[src/rtl/key_ctrl_pkg.sv]
// key_ctrl_pkg: state encoding and defaults shared by key_load_ctrl and its interface.
// The PAR, ERR and LOCKOUT encodings are only reached when KEY_PARITY_CHECK_EN is defined.
package key_ctrl_pkg;
    localparam logic [2:0] IDLE    = 3'd0;
    localparam logic [2:0] SHIFT   = 3'd1;
    localparam logic [2:0] PAR     = 3'd2;
    localparam logic [2:0] ARMED   = 3'd3;
    localparam logic [2:0] ERR     = 3'd4;
    localparam logic [2:0] LOCKOUT = 3'd5;
    localparam int KEY_W_DEF    = 64;
    localparam int FAIL_MAX_DEF = 3;
    // Even parity: the parity bit equals the XOR of all key bits.
    localparam logic PAR_ODD = 1'b0;
endpackage

[src/rtl/key_load_ctrl_if.sv]
// key_load_ctrl_if: key-provisioning port and key-pin bundle (master = provisioning side).
interface key_load_ctrl_if import key_ctrl_pkg::*; #(
    parameter int KEY_W = KEY_W_DEF
);
    logic             load_start;
    logic             key_bit;
    logic             key_valid;
    logic             key_ready;
    logic [KEY_W-1:0] key_out;
    logic             key_armed;
    logic             busy;
    logic             err;
    logic             lockout;
    modport master (
        output load_start, key_bit, key_valid,
        input  key_ready, key_out, key_armed, busy, err, lockout
    );
    modport slave (
        input  load_start, key_bit, key_valid,
        output key_ready, key_out, key_armed, busy, err, lockout
    );
endinterface

[src/rtl/key_shift_reg.sv]
// key_shift_reg: serial-in key register with sync clear; o_d is the value loaded at the next edge.
// The parity output exists only when KEY_PARITY_CHECK_EN is defined.
module key_shift_reg #(
    parameter int KEY_W = 64
) (
    input  logic             clk,
    input  logic             rst,
    input  logic             i_clr,
    input  logic             i_en,
    input  logic             i_bit,
    output logic [KEY_W-1:0] o_q,
    output logic [KEY_W-1:0] o_d
`ifdef KEY_PARITY_CHECK_EN
    ,
    output logic             o_par
`endif
);
    logic [KEY_W-1:0] r_q;
    assign o_d = i_clr ? '0 : i_en ? {r_q[KEY_W-2:0], i_bit} : r_q;
    assign o_q = r_q;
`ifdef KEY_PARITY_CHECK_EN
    assign o_par = ^r_q;
`endif
    always_ff @(posedge clk) begin
        r_q <= rst ? '0 : o_d;
    end
endmodule

[src/rtl/key_load_ctrl.sv]
// key_load_ctrl: serial logic-locking key loader; drives the key pins only after a complete load.
// Define KEY_PARITY_CHECK_EN to add the parity bit, error counting and permanent lockout.
module key_load_ctrl import key_ctrl_pkg::*; #(
    parameter int KEY_W    = KEY_W_DEF,
    parameter int CNT_W    = 7,
    parameter int FAIL_MAX = FAIL_MAX_DEF
) (
    input  logic            CLK,
    input  logic            RST,
    key_load_ctrl_if.slave  bus
);
    logic [2:0]       r_state;
    logic [2:0]       w_nxt;
    logic [CNT_W-1:0] r_cnt;
    logic [KEY_W-1:0] w_key_q;
    logic [KEY_W-1:0] w_key_d;
    logic [KEY_W-1:0] r_key_out;
    logic             r_armed;
    logic             r_busy;
    logic             w_acc;
    logic             w_clr;
    logic             w_en;
    logic             w_last;

    assign bus.key_ready = (r_state == SHIFT) || (r_state == PAR);
    assign w_acc  = bus.key_valid & bus.key_ready;
    // A restart discards any bit accepted in the same cycle.
    assign w_clr  = bus.load_start & (r_state != LOCKOUT);
    assign w_en   = w_acc & ~bus.load_start & (r_state == SHIFT);
    assign w_last = r_cnt == CNT_W'(KEY_W - 1);

    assign bus.key_out   = r_key_out;
    assign bus.key_armed = r_armed;
    assign bus.busy      = r_busy;

`ifdef KEY_PARITY_CHECK_EN
    localparam int FW = $clog2(FAIL_MAX + 1);
    logic [FW-1:0] r_fail;
    logic [FW-1:0] w_fail_inc;
    logic          w_par;
    logic          w_par_ok;
    logic          r_err;
    logic          r_lock;

    key_shift_reg #(.KEY_W(KEY_W)) u_sr (
        .clk(CLK), .rst(RST), .i_clr(w_clr), .i_en(w_en), .i_bit(bus.key_bit),
        .o_q(w_key_q), .o_d(w_key_d), .o_par(w_par)
    );

    assign w_fail_inc = r_fail + 1'b1;
    assign w_par_ok   = bus.key_bit == (w_par ^ PAR_ODD);
    assign w_nxt = w_clr                       ? SHIFT :
                   (w_en && w_last)            ? PAR :
                   (r_state == PAR && w_acc)   ? (w_par_ok ? ARMED :
                                                  (w_fail_inc == FW'(FAIL_MAX)) ? LOCKOUT : ERR) :
                   r_state;
    assign bus.err     = r_err;
    assign bus.lockout = r_lock;

    always_ff @(posedge CLK) begin
        if (RST) begin
            r_fail <= '0;
            r_err  <= 1'b0;
            r_lock <= 1'b0;
        end else begin
            r_fail <= (w_nxt == ARMED) ? '0 :
                      (r_state == PAR && (w_nxt == ERR || w_nxt == LOCKOUT) && r_fail != FW'(FAIL_MAX)) ? w_fail_inc :
                      r_fail;
            r_err  <= w_nxt == ERR;
            r_lock <= w_nxt == LOCKOUT;
        end
    end
`else
    key_shift_reg #(.KEY_W(KEY_W)) u_sr (
        .clk(CLK), .rst(RST), .i_clr(w_clr), .i_en(w_en), .i_bit(bus.key_bit),
        .o_q(w_key_q), .o_d(w_key_d)
    );

    assign w_nxt = w_clr ? SHIFT : (w_en && w_last) ? ARMED : r_state;
    assign bus.err     = 1'b0;
    assign bus.lockout = 1'b0;
`endif

    always_ff @(posedge CLK) begin
        if (RST) begin
            r_state   <= IDLE;
            r_cnt     <= '0;
            r_armed   <= 1'b0;
            r_busy    <= 1'b0;
            r_key_out <= '0;
        end else begin
            r_state   <= w_nxt;
            r_cnt     <= w_clr ? '0 : w_en ? r_cnt + 1'b1 : r_cnt;
            r_armed   <= w_nxt == ARMED;
            r_busy    <= (w_nxt == SHIFT) || (w_nxt == PAR);
            // Only a completed key is ever copied onto the key pins.
            r_key_out <= (w_nxt == ARMED) ? (r_state == ARMED ? w_key_q : w_key_d) : '0;
        end
    end
endmodule
[src/flat_wrapper.sv]
// flat-port wrapper written by rule: the top's interface ports become plain ports
module key_load_ctrl_flat import key_ctrl_pkg::*;
#(
    parameter int KEY_W    = KEY_W_DEF,
    parameter int CNT_W    = 7,
    parameter int FAIL_MAX = FAIL_MAX_DEF
)
  (CLK, RST, bus_load_start, bus_key_bit, bus_key_valid, bus_key_ready, bus_key_out, bus_key_armed, bus_busy, bus_err, bus_lockout);
  key_load_ctrl_if #(.KEY_W(KEY_W)) bus_i ();
  input  logic CLK;
  input  logic RST;
  input wire logic [$bits(bus_i.load_start)-1:0] bus_load_start;
  input wire logic [$bits(bus_i.key_bit)-1:0] bus_key_bit;
  input wire logic [$bits(bus_i.key_valid)-1:0] bus_key_valid;
  output wire logic [$bits(bus_i.key_ready)-1:0] bus_key_ready;
  output wire logic [$bits(bus_i.key_out)-1:0] bus_key_out;
  output wire logic [$bits(bus_i.key_armed)-1:0] bus_key_armed;
  output wire logic [$bits(bus_i.busy)-1:0] bus_busy;
  output wire logic [$bits(bus_i.err)-1:0] bus_err;
  output wire logic [$bits(bus_i.lockout)-1:0] bus_lockout;
  assign bus_i.load_start = bus_load_start;
  assign bus_i.key_bit = bus_key_bit;
  assign bus_i.key_valid = bus_key_valid;
  assign bus_key_ready = bus_i.key_ready;
  assign bus_key_out = bus_i.key_out;
  assign bus_key_armed = bus_i.key_armed;
  assign bus_busy = bus_i.busy;
  assign bus_err = bus_i.err;
  assign bus_lockout = bus_i.lockout;
  key_load_ctrl #(.KEY_W(KEY_W), .CNT_W(CNT_W), .FAIL_MAX(FAIL_MAX)) u_core (.CLK(CLK), .RST(RST), .bus(bus_i));
endmodule
[config.mk]
export PLATFORM = asap7
export DESIGN_NAME = key_load_ctrl_flat
export DESIGN_NICKNAME = d
export VERILOG_FILES = /design/src/rtl/key_ctrl_pkg.sv /design/src/rtl/key_load_ctrl_if.sv /design/src/rtl/key_shift_reg.sv /design/src/rtl/key_load_ctrl.sv /design/src/flat_wrapper.sv
export SDC_FILE = /design/constraint.sdc
export NUM_CORES = 1
export LEC_CHECK = 0
export BUFFER_PORTS_ARGS = -buffer_cell BUFx2_ASAP7_75t_R
export CORE_MARGIN = 1
export CORE_UTILIZATION = 53
export CORNER = WC
export DETAILED_ROUTE_END_ITERATION = 16
export HOLD_SLACK_MARGIN = 15.0
export PLACE_DENSITY = 0.81
export SLEW_MARGIN = 20
export SYNTH_ARGS = -nofsm -noshare
export SYNTH_HDL_FRONTEND = slang
export SYNTH_SLANG_ARGS = --single-unit
[constraint.sdc]
# times in ps, capacitances in fF
create_clock -name CLK -period 422 [get_ports CLK]
set_input_delay 21.1 -clock CLK [delete_from_list [all_inputs] [get_ports CLK]]
set_output_delay 21.1 -clock CLK [all_outputs]
set_load 2 [all_outputs]
-- After elaboration in Yosys (flattened, before gate mapping)
Index checks and enable logic that the tools add are counted.
Widths: inputs -> output; s select.
- register bits after elaboration: 140
- output and inout bits: 69
- $add $sub $neg: 1
- eq/ne operators: 8
- mux-type cells: 5
- bitwise operators: 6
- reduce and logical (&&, ||, !) cells: 5
- operator list (kind ; number):
    $mux 64 ; 3
    $eq 3x2->1 const B ; 4
    $add 7x1->7 const B ; 1
    $eq 7x6->1 const B ; 1
    $eq 3x1->1 const B ; 2
    $mux 3 ; 2
    $and 1x1->1 ; 4
    $reduce_or 2->1 ; 2
    $ne 3x3->1 const B ; 1
    $logic_or 1x1->1 ; 2
    $not 1->1 ; 2
    $logic_and 1x1->1 ; 1

-- Logic depth before layout (Yosys ltp)
Gate-level depths: netlist of the first run.
- depth in word-level cells: 11
- depth in mapped cells: 9
- mapped depth without buffers: 4

-- Cells and area by module
A second synthesis of the first run with hierarchy kept.
- cells, all modules: 886
- area, all modules: 113.082 um^2
- modules (own cells, without submodules) (module ; times used ; cells each ; area an instance (um^2) ; seq. area each (um^2)):
    key_shift_reg ; 1 ; 482 ; 61.353 ; 18.662
    key_load_ctrl ; 1 ; 404 ; 51.730 ; 22.162

-- Worst setup path after synthesis of the first run
No wires, ideal clock.
- path type: reg-to-reg
- from: reg u_core.r_cnt[0]
- to: reg u_core.r_key_out[26], in the netlist u_core.bus.key_out[26]
- setup time: 27.3 ps
- arrival time: 391.3 ps
- path slack: 3.4 ps
- stages on the path, launching flop included: 8
- path buffers: 3
- period minus slack after synthesis: 418.6 ps
- cell sequence: DFFHQNx1 > OR4x1 > OR4x1 > OAI21x1 > BUFx6f > BUFx6f > OA211x2 > BUFx3
- cells in the longest elaborated chain, start to end: 7
- ends and longest elaborated chain (what ; RTL line ; source):
    from (decl) ; key_load_ctrl.sv:14 ; logic [CNT_W-1:0] r_cnt;
    from (signal assigned) ; key_load_ctrl.sv:93 ; r_cnt <= w_clr ? '0 : w_en ? r_cnt + 1'b1 : r_cnt;
    $eq 7x6->1 ; key_load_ctrl.sv:30 ; assign w_last = r_cnt == CNT_W'(KEY_W - 1);
    $logic_and 1x1->1 ; key_load_ctrl.sv:79 ; assign w_nxt = w_clr ? SHIFT : (w_en && w_last) ? ARMED : r_state;
    $mux 3 (2 in a row) ; key_load_ctrl.sv:79 ;
    $eq 3x2->1 ; key_load_ctrl.sv:97 ; r_key_out <= (w_nxt == ARMED) ? (r_state == ARMED ? w_key_q : w_key_d) : '0;
    $not 1->1 (no source line) ; n/a ;
    $reduce_or 2->1 (no source line) ; n/a ;
    to (signal assigned) ; key_load_ctrl.sv:97 ;
    to (decl) ; key_load_ctrl.sv:17 ; logic [KEY_W-1:0] r_key_out;
No other way between the ends.
A chain may end at the register's enable or synchronous reset.

-- Worst setup path after layout of the first run
- from: reg u_core.r_state[1]
- to: reg u_core.r_key_out[26], in the netlist u_core.bus.key_out[26]
- cells in the longest elaborated chain, start to end: 11
- elaborated cells between the ends (all ways): 18
- classes of those cells: 5 x eq/ne; 5 x mux; 5 x bitwise; 3 x reduce/logical
- ends and longest elaborated chain (what ; RTL line ; source):
    from (decl) ; key_load_ctrl.sv:12 ; logic [2:0] r_state;
    from (signal assigned) ; key_load_ctrl.sv:92 ; r_state <= w_nxt;
    $eq 3x1->1 or $eq 3x2->1 (tied branches) ; key_load_ctrl.sv:25, key_load_ctrl.sv:29 ;
    $logic_or 1x1->1 ; key_load_ctrl.sv:25 ; assign bus.key_ready = (r_state == SHIFT) || (r_state == PAR);
    $and 1x1->1 ; key_load_ctrl.sv:26 ; assign w_acc = bus.key_valid & bus.key_ready;
    $and 1x1->1 (2 in a row) ; key_load_ctrl.sv:29 ; assign w_en = w_acc & ~bus.load_start & (r_state == SHIFT);
    $logic_and 1x1->1 ; key_load_ctrl.sv:79 ;
    $mux 3 (2 in a row) ; key_load_ctrl.sv:79 ;
    $eq 3x2->1 ; key_load_ctrl.sv:97 ;
    $not 1->1 (no source line) ; n/a ;
    $reduce_or 2->1 (no source line) ; n/a ;
Parallel ways exist; a longest one is shown, timed or not.

==> results list, run 1 <==
- The clock passes through at most 2 buffers.
- DFFHQNx1_ASAP7_75t_R takes more of the synthesized area than any other cell.
- Buffers placed on the I/O ports in this run total 71.
* Run status: complete, no violations
- Global routing finished with a remaining overflow of 0.
* Share of layout cells above drive strength 1: 0.610
- Gr busiest metal: M2
- The HPWL after detailed placement is 969 um.
* CTS tree: done
- Part of the Yosys area used for sequential elements: 0.438
* Sum of routed wire length over all layers: 1.54 mm
- The most used flip-flop cell after synthesis is DFFHQNx1_ASAP7_75t_R.
- The tool flagged a number of max-cap violations equal to 0.
- Floorplan die height: 15.3 um
- Endpoint required time on the critical path: 522 ps
- The clock tree synthesis step divided the H-tree into 4 levels.
* RSZ-0062 raised after global routing: false
- The die is 15.3 um wide.
- Overall Global Routing Usage: 0.0832
- Post-synthesis register bit count: 140
- # nets final: 777
- Mean area per synthesized cell: 0.123 um2
* Final Max Tran Viols: 0
- The worst-case IR drop observed on VDD is 2140 uV.
* Number of buffers created by CTS: 17
* I/O pin total: 74
* Die area: 233 um2
* Count of distinct cell types in the synthesized netlist: 26
* Gate count after technology mapping: 761
- Post-Syn Area: 93.3 um2
- Worst setup slack after placement: 16.9 ps
- Max Freq: 2420 MHz
- Rows: 48
* Global routing M3 resource utilization: 0.175
- Clock tree synthesis found a total of 140 sinks.
- Starting Density: 0.544
* Yosys synthesis warning count: 1
- The clock arrives with 9.56 ps of skew.
- Worst-path fanout max: 16
* Minimum clock period after layout: 413 ps
- Clock insertion delay at the later pin of the skew report: 125 ps
* Maximum number of pins on one net before global-route repair: 51
- By area the synthesized netlist is led by DFFHQNx1_ASAP7_75t_R 44%, OA21x2_ASAP7_75t_R 14%, AND2x2_ASAP7_75t_R 13%.
- Final hold vios: 0
- Path type of the worst setup path: reg2reg
- Actual slew at the worst max-slew pin: 139 ps
- Hold timing on the final database bottoms out at a slack of 25.0 ps.
- Total number of vias: 5724
- Via density: 6.50
- In this run the tightest slew margin relative to its limit is 0.567.
- The first global-routing pass estimated 2.51 mm of wire.
- Root cell of the clock tree: BUFx4_ASAP7_75t_R
- Global placement routability congestion: 0.541
- Of the post-synthesis cell area, the dominant cell type holds 0.438.
- Dividing the final minimum period by the clock period gives 0.980.
- The number of global-route vias before repair came to 5620.
* Type of the worst min-delay path: in2reg
- M2 Use GR: 0.176
- Area overhead of the layout relative to synthesis: 7.97%
* Launching element type of the critical path: register
- Setup slack of the most critical reg-to-reg path: 9 ps
* Power density over cell area: 6580 nW/um2
- Post-synth top cells: 140 x DFFHQNx1_ASAP7_75t_R, 138 x INVx1_ASAP7_75t_R, 135 x AND2x2_ASAP7_75t_R
- Final antenna diode count: 0
- Clock-pin slew was measured on the worst setup and hold paths at 23 ps.
* Endpoints failing setup: 0
- First drt pass iteration count: 3
- Summed over all failing endpoints, the final setup total negative slack is 0 ps.
* Count leader, synth: DFFHQNx1_ASAP7_75t_R
- Routed wirelength normalized by instance count: 1.74 um
- Number of fill cells in the layout: 854
- The total area inside the core boundary comes to 171 um2.
- 1st-iter DRT viols: 129
- STA classifies the critical path endpoint as a register.
- GRT M4 Usage: 0.0297
- Async set-or-reset flop fraction in the synthesized netlist: 0
- Static leakage: 1610 nW
- For this run, design rule violations remaining after detail routing come to 0.
- Final worst slack: 8.52 ps
* Arr. time, crit path: 513 ps
- Post-DRT Antenna Nets: 0
==> power breakdown <==
part / internal (mW) / total, mW / switching (mW)
clock: 0.213 / 0.332 / 0.120
sequential: 0.310 / 0.311 / 0.000233
combinational: 0.00579 / 0.0199 / 0.0130
total: 0.528 / 0.663 / 0.133
==> cells in the final DEF (no fill, tap or decap) <==
| master | instances |
|---|---|
| INVx1_ASAP7_75t_R | 138 |
| NOR2x1_ASAP7_75t_R | 4 |
| AOI221x1_ASAP7_75t_R | 1 |
| BUFx10_ASAP7_75t_R | 17 |
| AOI21x1_ASAP7_75t_R | 1 |
| OR4x1_ASAP7_75t_R | 2 |
| TIELOx1_ASAP7_75t_R | 2 |
| BUFx6f_ASAP7_75t_R | 6 |
| INVx5_ASAP7_75t_R | 1 |
| NOR3x1_ASAP7_75t_R | 1 |
| OAI21x1_ASAP7_75t_R | 2 |
| INVx3_ASAP7_75t_R | 6 |
| XNOR2x2_ASAP7_75t_R | 2 |
| BUFx2_ASAP7_75t_R | 96 |
| DFFHQNx1_ASAP7_75t_R | 140 |
| BUFx3_ASAP7_75t_R | 8 |
| AND5x1_ASAP7_75t_R | 1 |
| AND2x2_ASAP7_75t_R | 135 |
| BUFx24_ASAP7_75t_R | 3 |
| OR5x1_ASAP7_75t_R | 2 |
| AO21x1_ASAP7_75t_R | 3 |
| AND4x1_ASAP7_75t_R | 1 |
| OA31x2_ASAP7_75t_R | 2 |
| OA21x2_ASAP7_75t_R | 132 |
| OR2x2_ASAP7_75t_R | 1 |
| BUFx4_ASAP7_75t_R | 1 |
| BUFx4f_ASAP7_75t_R | 3 |
| OR3x1_ASAP7_75t_R | 3 |
| AND3x1_ASAP7_75t_R | 5 |
| XOR2x2_ASAP7_75t_R | 2 |
| OA211x2_ASAP7_75t_R | 64 |
==> kinds of logic (layout without fill, tap and decap cells) <==
logic type / Yosys count / in the layout / synth area share
AO/OA/AOI/OAI: 205 / 205 / 0.238
XOR/XNOR: 4 / 4 / 0.00688
buffers and inverters: 256 / 279 / 0.169
flip-flops: 140 / 140 / 0.438
other: 1 / 2 / 0.000469
AND/OR/NAND/NOR: 155 / 155 / 0.148
==> what timing repair did <==
item	CTS	global route
endpoints found under the hold margin	35	1
hold buffers	10	1
gates resized for setup	0	0
endpoints found under the setup margin	0	2
setup buffers	0	2
==> final timing paths <==
kind / startpoint / endpoint / cells after the start
hold / removal: RST / u_core.r_cnt[1] / 6
setup / recovery: u_core.r_state[1] / u_core.bus.key_out[26] / 5
setup reg to reg: u_core.r_state[1] / u_core.bus.key_out[26] / 5
hold reg to reg: u_core.r_cnt[4] / u_core.r_cnt[4] / 1
==> metal layers <==
layer	wire length, um	share of wire	vias to the layer above
M3	790	0.51	289
M5	45	0.029	0
M2	574	0.37	3027
M7	0	0	-
M6	0	0	0
M4	126	0.082	54
M1	-	-	2354
==> final cells by class <==
cell class	count	area [um2]	share of cell area
clock buffers	26	5.38	0.0534
inverters	139	6.11	0.0607
clock inverters	6	0.467	0.00463
tie cells	2	0.0875	0.000869
flip-flops and latches	140	40.8	0.405
repair buffers	108	8.43	0.0837
well taps	96	2.80	0.0278
multi-input cells	364	36.6	0.363
==> sequential cells by signal, indices dropped and copies added, names as in the netlist <==
signal / cells
u_core.r_cnt: 7
u_core.bus.key_out: 64
u_core.u_sr.o_q: 64
u_core.bus.key_armed: 1
u_core.bus.busy: 1
u_core.r_state: 3
==> through the flow <==
stage / util / cells / area, um2 / power (mW)
final: 0.587 / 881 / 101 / 0.663
after global routing: 0.587 / 881 / 101 / 0.676
after CTS: 0.586 / 878 / 100 / 0.665
after detailed placement: 0.548 / 836 / 93.9 / 0.339
after global placement: 0.548 / 836 / 93.9 / 0.339
after floorplan: - / 762 / 93.3 / 0.337
==> critical path, stage by stage, from the launching register on <==
cell,delay (ps)
DFFHQNx1_ASAP7_75t_R,111
BUFx2_ASAP7_75t_R,53
AND4x1_ASAP7_75t_R,62
BUFx2_ASAP7_75t_R,72
AND2x2_ASAP7_75t_R,50
OA211x2_ASAP7_75t_R,38
Power figures use the tool's default switching activity.
==> run 2: changes to the inputs <==
--- a/config.mk
+++ b/config.mk
@@ -5,13 +5,15 @@
 export SDC_FILE = /design/constraint.sdc
 export NUM_CORES = 1
 export LEC_CHECK = 0
+export ABC_AREA = 1
 export BUFFER_PORTS_ARGS = -buffer_cell BUFx2_ASAP7_75t_R
 export CORE_MARGIN = 1
-export CORE_UTILIZATION = 53
+export CORE_UTILIZATION = 55
 export CORNER = WC
+export CTS_CLUSTER_SIZE = 14
 export DETAILED_ROUTE_END_ITERATION = 16
 export HOLD_SLACK_MARGIN = 15.0
-export PLACE_DENSITY = 0.81
+export PLACE_DENSITY = 0.83
 export SLEW_MARGIN = 20
 export SYNTH_ARGS = -nofsm -noshare
 export SYNTH_HDL_FRONTEND = slang
==> run 2 against run 1 <==
Net effect: routed wire length grew 7.7%; hold slack lost 2.9 ps; first-iteration DRC count grew 12%; core utilization grew 4.0 points; worst setup slack is essentially flat; area after synthesis grew 20%; via count grew 15%.
==> results list, run 2 <==
- The run finished with clean final reports.
* Final hold vios: 0
- In the routed design, unresolved DRC markers number 0.
* CTS tree: done
- The first global-routing pass estimated 2.85 mm of wire.
* Combined area of the multi-input logic cells: 58.1 um2
- Cell type with the largest total area after synthesis: DFFHQNx1_ASAP7_75t_R
- In the final design database the tool counted 930 nets.
- Launching element type of the critical path: register
- After legalization and detailed placement, the total HPWL measured 1.10 mm.
* Static leakage: 1560 nW
- Across all layers, the routed design uses 6598 vias.
* Minimum clock period after layout: 413 ps
* Endpoint required time on the critical path: 401 ps
- Primary FF master, synth: DFFHQNx1_ASAP7_75t_R
* Clk sinks: 140
- Yosys synthesis warning count: 1
- Routed wirelength normalized by instance count: 1.59 um
- Largest buffer count on any clock path: 2
- For flop-to-flop paths, the worst setup slack is 10 ps.
* I/O pin total: 74
- Global routing finished with a remaining overflow of 0.
* Type of the worst min-delay path: in2reg
- Path type of the worst setup path: reg2out
- Clock insertion delay at the later pin of the skew report: 124 ps
* Area of the core: 199 um2
- Measured along the y axis, the die boundary spans 16.2 um.
- The floorplan has 52 rows.
* RSZ-0062 raised after global routing: true
* Part of the cycle the worst path needs: 0.980
- First drt pass iteration count: 4
- Final Max Tran Viols: 0
- Of all flip-flops after synthesis, the portion carrying an async set or reset was 0.
- In this run the number of H-tree levels came out at 4.
- Post-synth top area share: 0.366
- Share of layout cells above drive strength 1: 0.303
* Post-synth top cells: 140 x DFFHQNx1_ASAP7_75t_R, 140 x INVx1_ASAP7_75t_R, 133 x AOI21x1_ASAP7_75t_R
- Number of buffers created by CTS: 17
- Measured against its own limit, the worst slew margin works out to 0.422.
- Maximum number of pins on one net before global-route repair: 67
- The cell area that synthesis handed to floorplanning was 112 um2.
* Worst hold slack: 22.0 ps
- The floorplan step set the die width to 16.2 um.
- Commonest non-fill, non-tap cell in the layout: DFFHQNx1_ASAP7_75t_R
- Global placement routability congestion: 0.547
- Actual slew at the worst max-slew pin: 185 ps
- Gate count after technology mapping: 851
* End-of-flow core utilization: 0.628
* Arr. time, crit path: 392 ps
- Final total negative setup slack: 0 ps
- After clock tree synthesis, the clock-pin slew on the worst setup and hold paths is 22 ps.
- The detail route stage leaves a number of antenna-violating nets equal to 0.
- Endpoints failing setup: 0
- After filler insertion, the fill cell instance count of the layout stands at 976.
- Setup skew after layout: 7.78 ps
* Final Power: 0.674 mW
- Endpoint type of the worst setup path: primary output
- In this run the worst path has a maximum fanout of 11.
- For this run, the register share of the synthesized area comes to 0.366.
- Number of max-capacitance violations reported: 0
- Root cell of the clock tree: BUFx4_ASAP7_75t_R
- Port Buffers: 71
* Maximum vdd ir drop: 2160 uV
- Via density: 6.33
* 1st-iter DRT viols: 144
* Starting Density: 0.559
- Flip-flop and latch area: 40.8 um2
* Power density over cell area: 5390 nW/um2
- Die area: 264 um2
* Sum of routed wire length over all layers: 1.66 mm
- Compared with the post-synthesis result, the final layout area differs by 12.2%.
* Final antenna diode count: 0
- In this run the mean area of a mapped cell was 0.131 um2.
- Timing would allow up to 2420 MHz.
* Post-synthesis register bit count: 140
- Count of distinct cell types in the synthesized netlist: 28
- Overall Global Routing Usage: 0.0808
- Commonest non-fill, non-tap cells in the layout: 140 x DFFHQNx1_ASAP7_75t_R, 138 x INVx1_ASAP7_75t_R, 133 x AOI21x1_ASAP7_75t_R
* Leading post-synthesis cells by cell area: DFFHQNx1_ASAP7_75t_R 37%, AOI21x1_ASAP7_75t_R 14%, NAND3x1_ASAP7_75t_R 9.3%
* Vias in the first global route: 6386
run 2: cell count changes in the layout (fill, tap and decap cells not counted), sizes merged, moves of 6 or more:
cell	previous run	this run
AND2	135	67
AOI21	1	133
BUF	134	145
INV	145	151
NAND2	0	9
NAND3	0	65
NOR2	4	141
OA21	132	3
OA211	64	0
OAI21	2	68
run 2: stage by stage:
step           cell area [um2]  setup slack, ps  instances
5_1_grt                    125            -8.78       1042
3_3_place_gp               118             10.6        996
3_5_place_dp               118             2.97        996
6_report                   125             8.55       1042
2_1_floorplan              112             17.1        852
4_1_cts                    124            -10.8       1038
run 2: final cells by class:
type	count	area share
Multi-Input combinational cell	500	0.464
Tap cell	104	0.0242
Clock buffer	26	0.0411
Clock inverter	6	0.00396
Sequential cell	140	0.326
Timing Repair Buffer	119	0.0874
Tie cell	2	0.000699
Inverter	145	0.0520
run 2: worst paths after layout:
path                startpoint                endpoint  cells past startpoint
max          u_core.r_state[2]           bus_key_ready                      5
max reg2reg    u_core.r_cnt[0]  u_core.bus.key_out[19]                      8
min             bus_load_start       u_core.r_state[0]                      6
min reg2reg    u_core.r_cnt[3]         u_core.r_cnt[3]                      1
run 2: logic make-up (layout without fill, tap and decap cells):
kind of cell | count (synthesis) | in the layout | synth area share
simple gates | 290 | 290 | 0.301
compound gates | 209 | 209 | 0.218
buf+inv | 210 | 296 | 0.113
xor+xnor | 1 | 1 | 0.00144
other cells | 1 | 2 | 0.000392
flops | 140 | 140 | 0.366
run 2: report_power, final:
group | switching, mW | total, mW | internal [mW] | leakage [nW]
clock network | 0.122 | 0.324 | 0.202 | 113
logic | 0.0288 | 0.0396 | 0.00965 | 1090
registers | 0.000353 | 0.311 | 0.310 | 351
run 2: repair_timing:
item	in CTS	in global routing
gates cloned	0	1
pin swaps	0	1
setup endpoints to repair	2	66
hold buffers	8	0
hold endpoints to repair	13	0
setup buffers	3	3
gates resized for setup	5	13
run 2: critical path, stage by stage, from the launching register on:
cell and delay [ps]:
DFFHQNx1_ASAP7_75t_R 86, INVx2_ASAP7_75t_R 28, NOR3x2_ASAP7_75t_R 35, BUFx12f_ASAP7_75t_R 43, AO21x1_ASAP7_75t_R 42, BUFx3_ASAP7_75t_R 33
run 2: layer usage:
layer,global-route usage,up-vias,wire length (um)
M7,0,-,0
M6,0,0,0
M5,0.0216,0,47
M4,0.0266,57,123
M3,0.166,257,835
M2,0.179,3503,648
M1,-,2781,-
==> run 3: changes to the inputs <==
--- a/config.mk
+++ b/config.mk
@@ -5,15 +5,14 @@
 export SDC_FILE = /design/constraint.sdc
 export NUM_CORES = 1
 export LEC_CHECK = 0
-export ABC_AREA = 1
 export BUFFER_PORTS_ARGS = -buffer_cell BUFx2_ASAP7_75t_R
 export CORE_MARGIN = 1
-export CORE_UTILIZATION = 55
+export CORE_UTILIZATION = 53
 export CORNER = WC
 export CTS_CLUSTER_SIZE = 14
 export DETAILED_ROUTE_END_ITERATION = 16
 export HOLD_SLACK_MARGIN = 15.0
-export PLACE_DENSITY = 0.83
+export PLACE_DENSITY = 0.81
 export SLEW_MARGIN = 20
 export SYNTH_ARGS = -nofsm -noshare
 export SYNTH_HDL_FRONTEND = slang
==> constraint.sdc (replaced) <==
# times in ps, capacitances in fF
create_clock -name CLK -period 422 [get_ports CLK]
set_input_delay 84.4 -clock CLK [delete_from_list [all_inputs] [get_ports CLK]]
set_output_delay 84.4 -clock CLK [all_outputs]
set_load 2 [all_outputs]
==> run 3 against run 2 <==
Net effect: the flow now finishes with violations (setup timing); hold slack improved by 6.4 ps; final cell count is 16% lower; routed wire length fell by 10%; sequential power barely moved; final area shrank 20%; largest power group is now sequential cells.
==> results list, run 3 (synthesis results as in run 1) <==
- Relative slew slack: 0.652
- The worst hold path belongs to the class in2reg.
* Final antenna diode count: 0
* Max Freq: 2310 MHz
- Final hold vios: 0
- Overall Global Routing Usage: 0.0803
- Number of max-capacitance violations reported: 0
- RSZ-0062 raised after global routing: true
* I/O pin total: 74
* Root cell of the clock tree: BUFx4_ASAP7_75t_R
* Final worst slack: -11.7 ps
- At the pin with the least slew margin, the transition time is 111 ps.
* Area overhead of the layout relative to synthesis: 7.21%
* Die area: 233 um2
- The placed instances occupy a cell area of 94.0 um2.
- Clock transition time at the flip-flop clock pins of the worst setup and hold paths: 22 ps
* Worst-path fanout max: 2
- For this design the ratio of total power to cell area is 6270 nW/um2.
- Port Buffers: 71
- Area of the core: 171 um2
- In the routed layout, each cell is associated on average with a via count of 6.45.
- CTS tree: done
- In the final layout, the share of cells above drive strength 1 is 0.607.
- Routed wire length on M4: 126 um
- After global routing the overflow that remains totals 0.
- Final total negative setup slack: -11.7 ps
* Total non-filler cell area in the finished layout: 100 um2
* Total number of vias: 5640
- Commonest non-fill, non-tap cells in the layout: 140 x DFFHQNx1_ASAP7_75t_R, 138 x INVx1_ASAP7_75t_R, 134 x AND2x2_ASAP7_75t_R
- Rows: 48
- After the first detailed-routing iteration, the DRC count stood at 149.
- Entering global routing, the biggest net connects 66 pins.
- Switching share of total power: 0.199
* Static leakage: 1600 nW
- CTS HTree Levels: 4
* Post-DRT Antenna Nets: 0
- Sum of routed wire length over all layers: 1.48 mm
- Launching element type of the critical path: register
* Portion of total power attributed to sequential cells: 0.496
- Run status: finished, violations left
* Die extent in x: 15.3 um
* Vias in the first global route: 5493
* Path type of the worst setup path: reg2out
* Starting Density: 0.544
- Across the VDD grid, the largest voltage drop is 2000 uV.
- Floorplan die height: 15.3 um
- Endpoint required time on the critical path: 338 ps
- The checks that failed: setup timing.
- Global-route wire length before repair: 2.44 mm
- Global placement routability congestion: 0.578
* Combinational share of power: 0.031
- Final Max Tran Viols: 0
* Cell internal power dissipation: 0.500 mW
- Counting along the longest clock path gives a buffer depth of 2.
- Routed wirelength normalized by instance count: 1.70 um
- Clock insertion delay at the later pin of the skew report: 123 ps
- # nets final: 772
* Commonest non-fill, non-tap cell in the layout: DFFHQNx1_ASAP7_75t_R
- Setup violations remaining at the end of the flow were counted as 1.
- In the final routing, the length of wire on M2 measures 578 um.
* Clk network pwr share: 0.473
* Placed wire-length estimate: 956 um
* Number of buffers created by CTS: 17
- Wire segments on M3 add up to 728 um in the final route.
- Worst setup slack after placement: 13.8 ps
- Minimum clock period after layout: 434 ps
- Arr. time, crit path: 349 ps
- Counting every sink on the clock net gives 140.
- The clock arrives with 7.44 ps of skew.
- For this run, the detailed router's first-pass iteration total came to 4.
- Switching component of the power: 0.125 mW
- Endpoint type of the worst setup path: primary output
- Residual DRC: 0
* Part of the cycle the worst path needs: 1.03
- Final hold analysis gives a worst-case slack of 28.4 ps.
[run 3: area by class of cell]
cell class	instances	area, um2
multi-input combinational	364	36.7
inverter	139	6.11
fill	845	71.5
timing repair buffer	103	8.37
sequential	140	40.8
tie	2	0.0875
tap	96	2.80
clock buffer	28	4.91
clock inverter	3	0.219
[run 3: through the flow]
stage | utilization | instances | power [mW]
finish | 0.583 | 875 | 0.626
global route | 0.583 | 875 | 0.640
CTS | 0.581 | 872 | 0.629
detailed placement | 0.548 | 836 | 0.339
global placement | 0.548 | 836 | 0.339
floorplan | - | 762 | 0.337
[run 3: worst max-delay path, cell delays in order (launching register included)]
cell,delay (ps)
DFFHQNx1_ASAP7_75t_R,86
BUFx3_ASAP7_75t_R,39
XOR2x2_ASAP7_75t_R,50
AND2x4_ASAP7_75t_R,28
BUFx6f_ASAP7_75t_R,23
[run 3: final timing paths]
kind,from,endpoint,slack [ps],depth (start not counted)
max,u_core.r_state[1],bus_key_ready,-12,4
min,bus_key_bit,u_core.u_sr.o_q[0],28,3
max reg2reg,u_core.r_state[1],u_core.r_cnt[4],6,6
min reg2reg,u_core.r_cnt[4],u_core.r_cnt[4],98,1
[run 3: layer usage]
layer,vias up,part of all wire,GRT usage
M7,-,0,0
M6,0,0,0
M5,0,0.034,0.0304
M4,67,0.085,0.0289
M3,260,0.49,0.160
M2,2970,0.39,0.173
M1,2343,-,-
[run 3: power groups by stage]
stage          Clock, mW  Sequential [mW]  Combinational (mW)
2_1_floorplan          0            0.321              0.0157
3_3_place_gp           0            0.321              0.0179
3_5_place_dp           0            0.321              0.0179
4_1_cts            0.299            0.311              0.0191
5_1_grt            0.309            0.311              0.0204
6_report           0.296            0.311              0.0195
[run 3: what timing repair did]
action | CTS | global route
hold endpoints to repair | 1 | 2
setup buffers | 3 | 2
pin swaps | 1 | 0
setup endpoints to repair | 1 | 24
gates cloned | 0 | 0
gates resized for setup | 5 | 2
hold buffers | 2 | 1
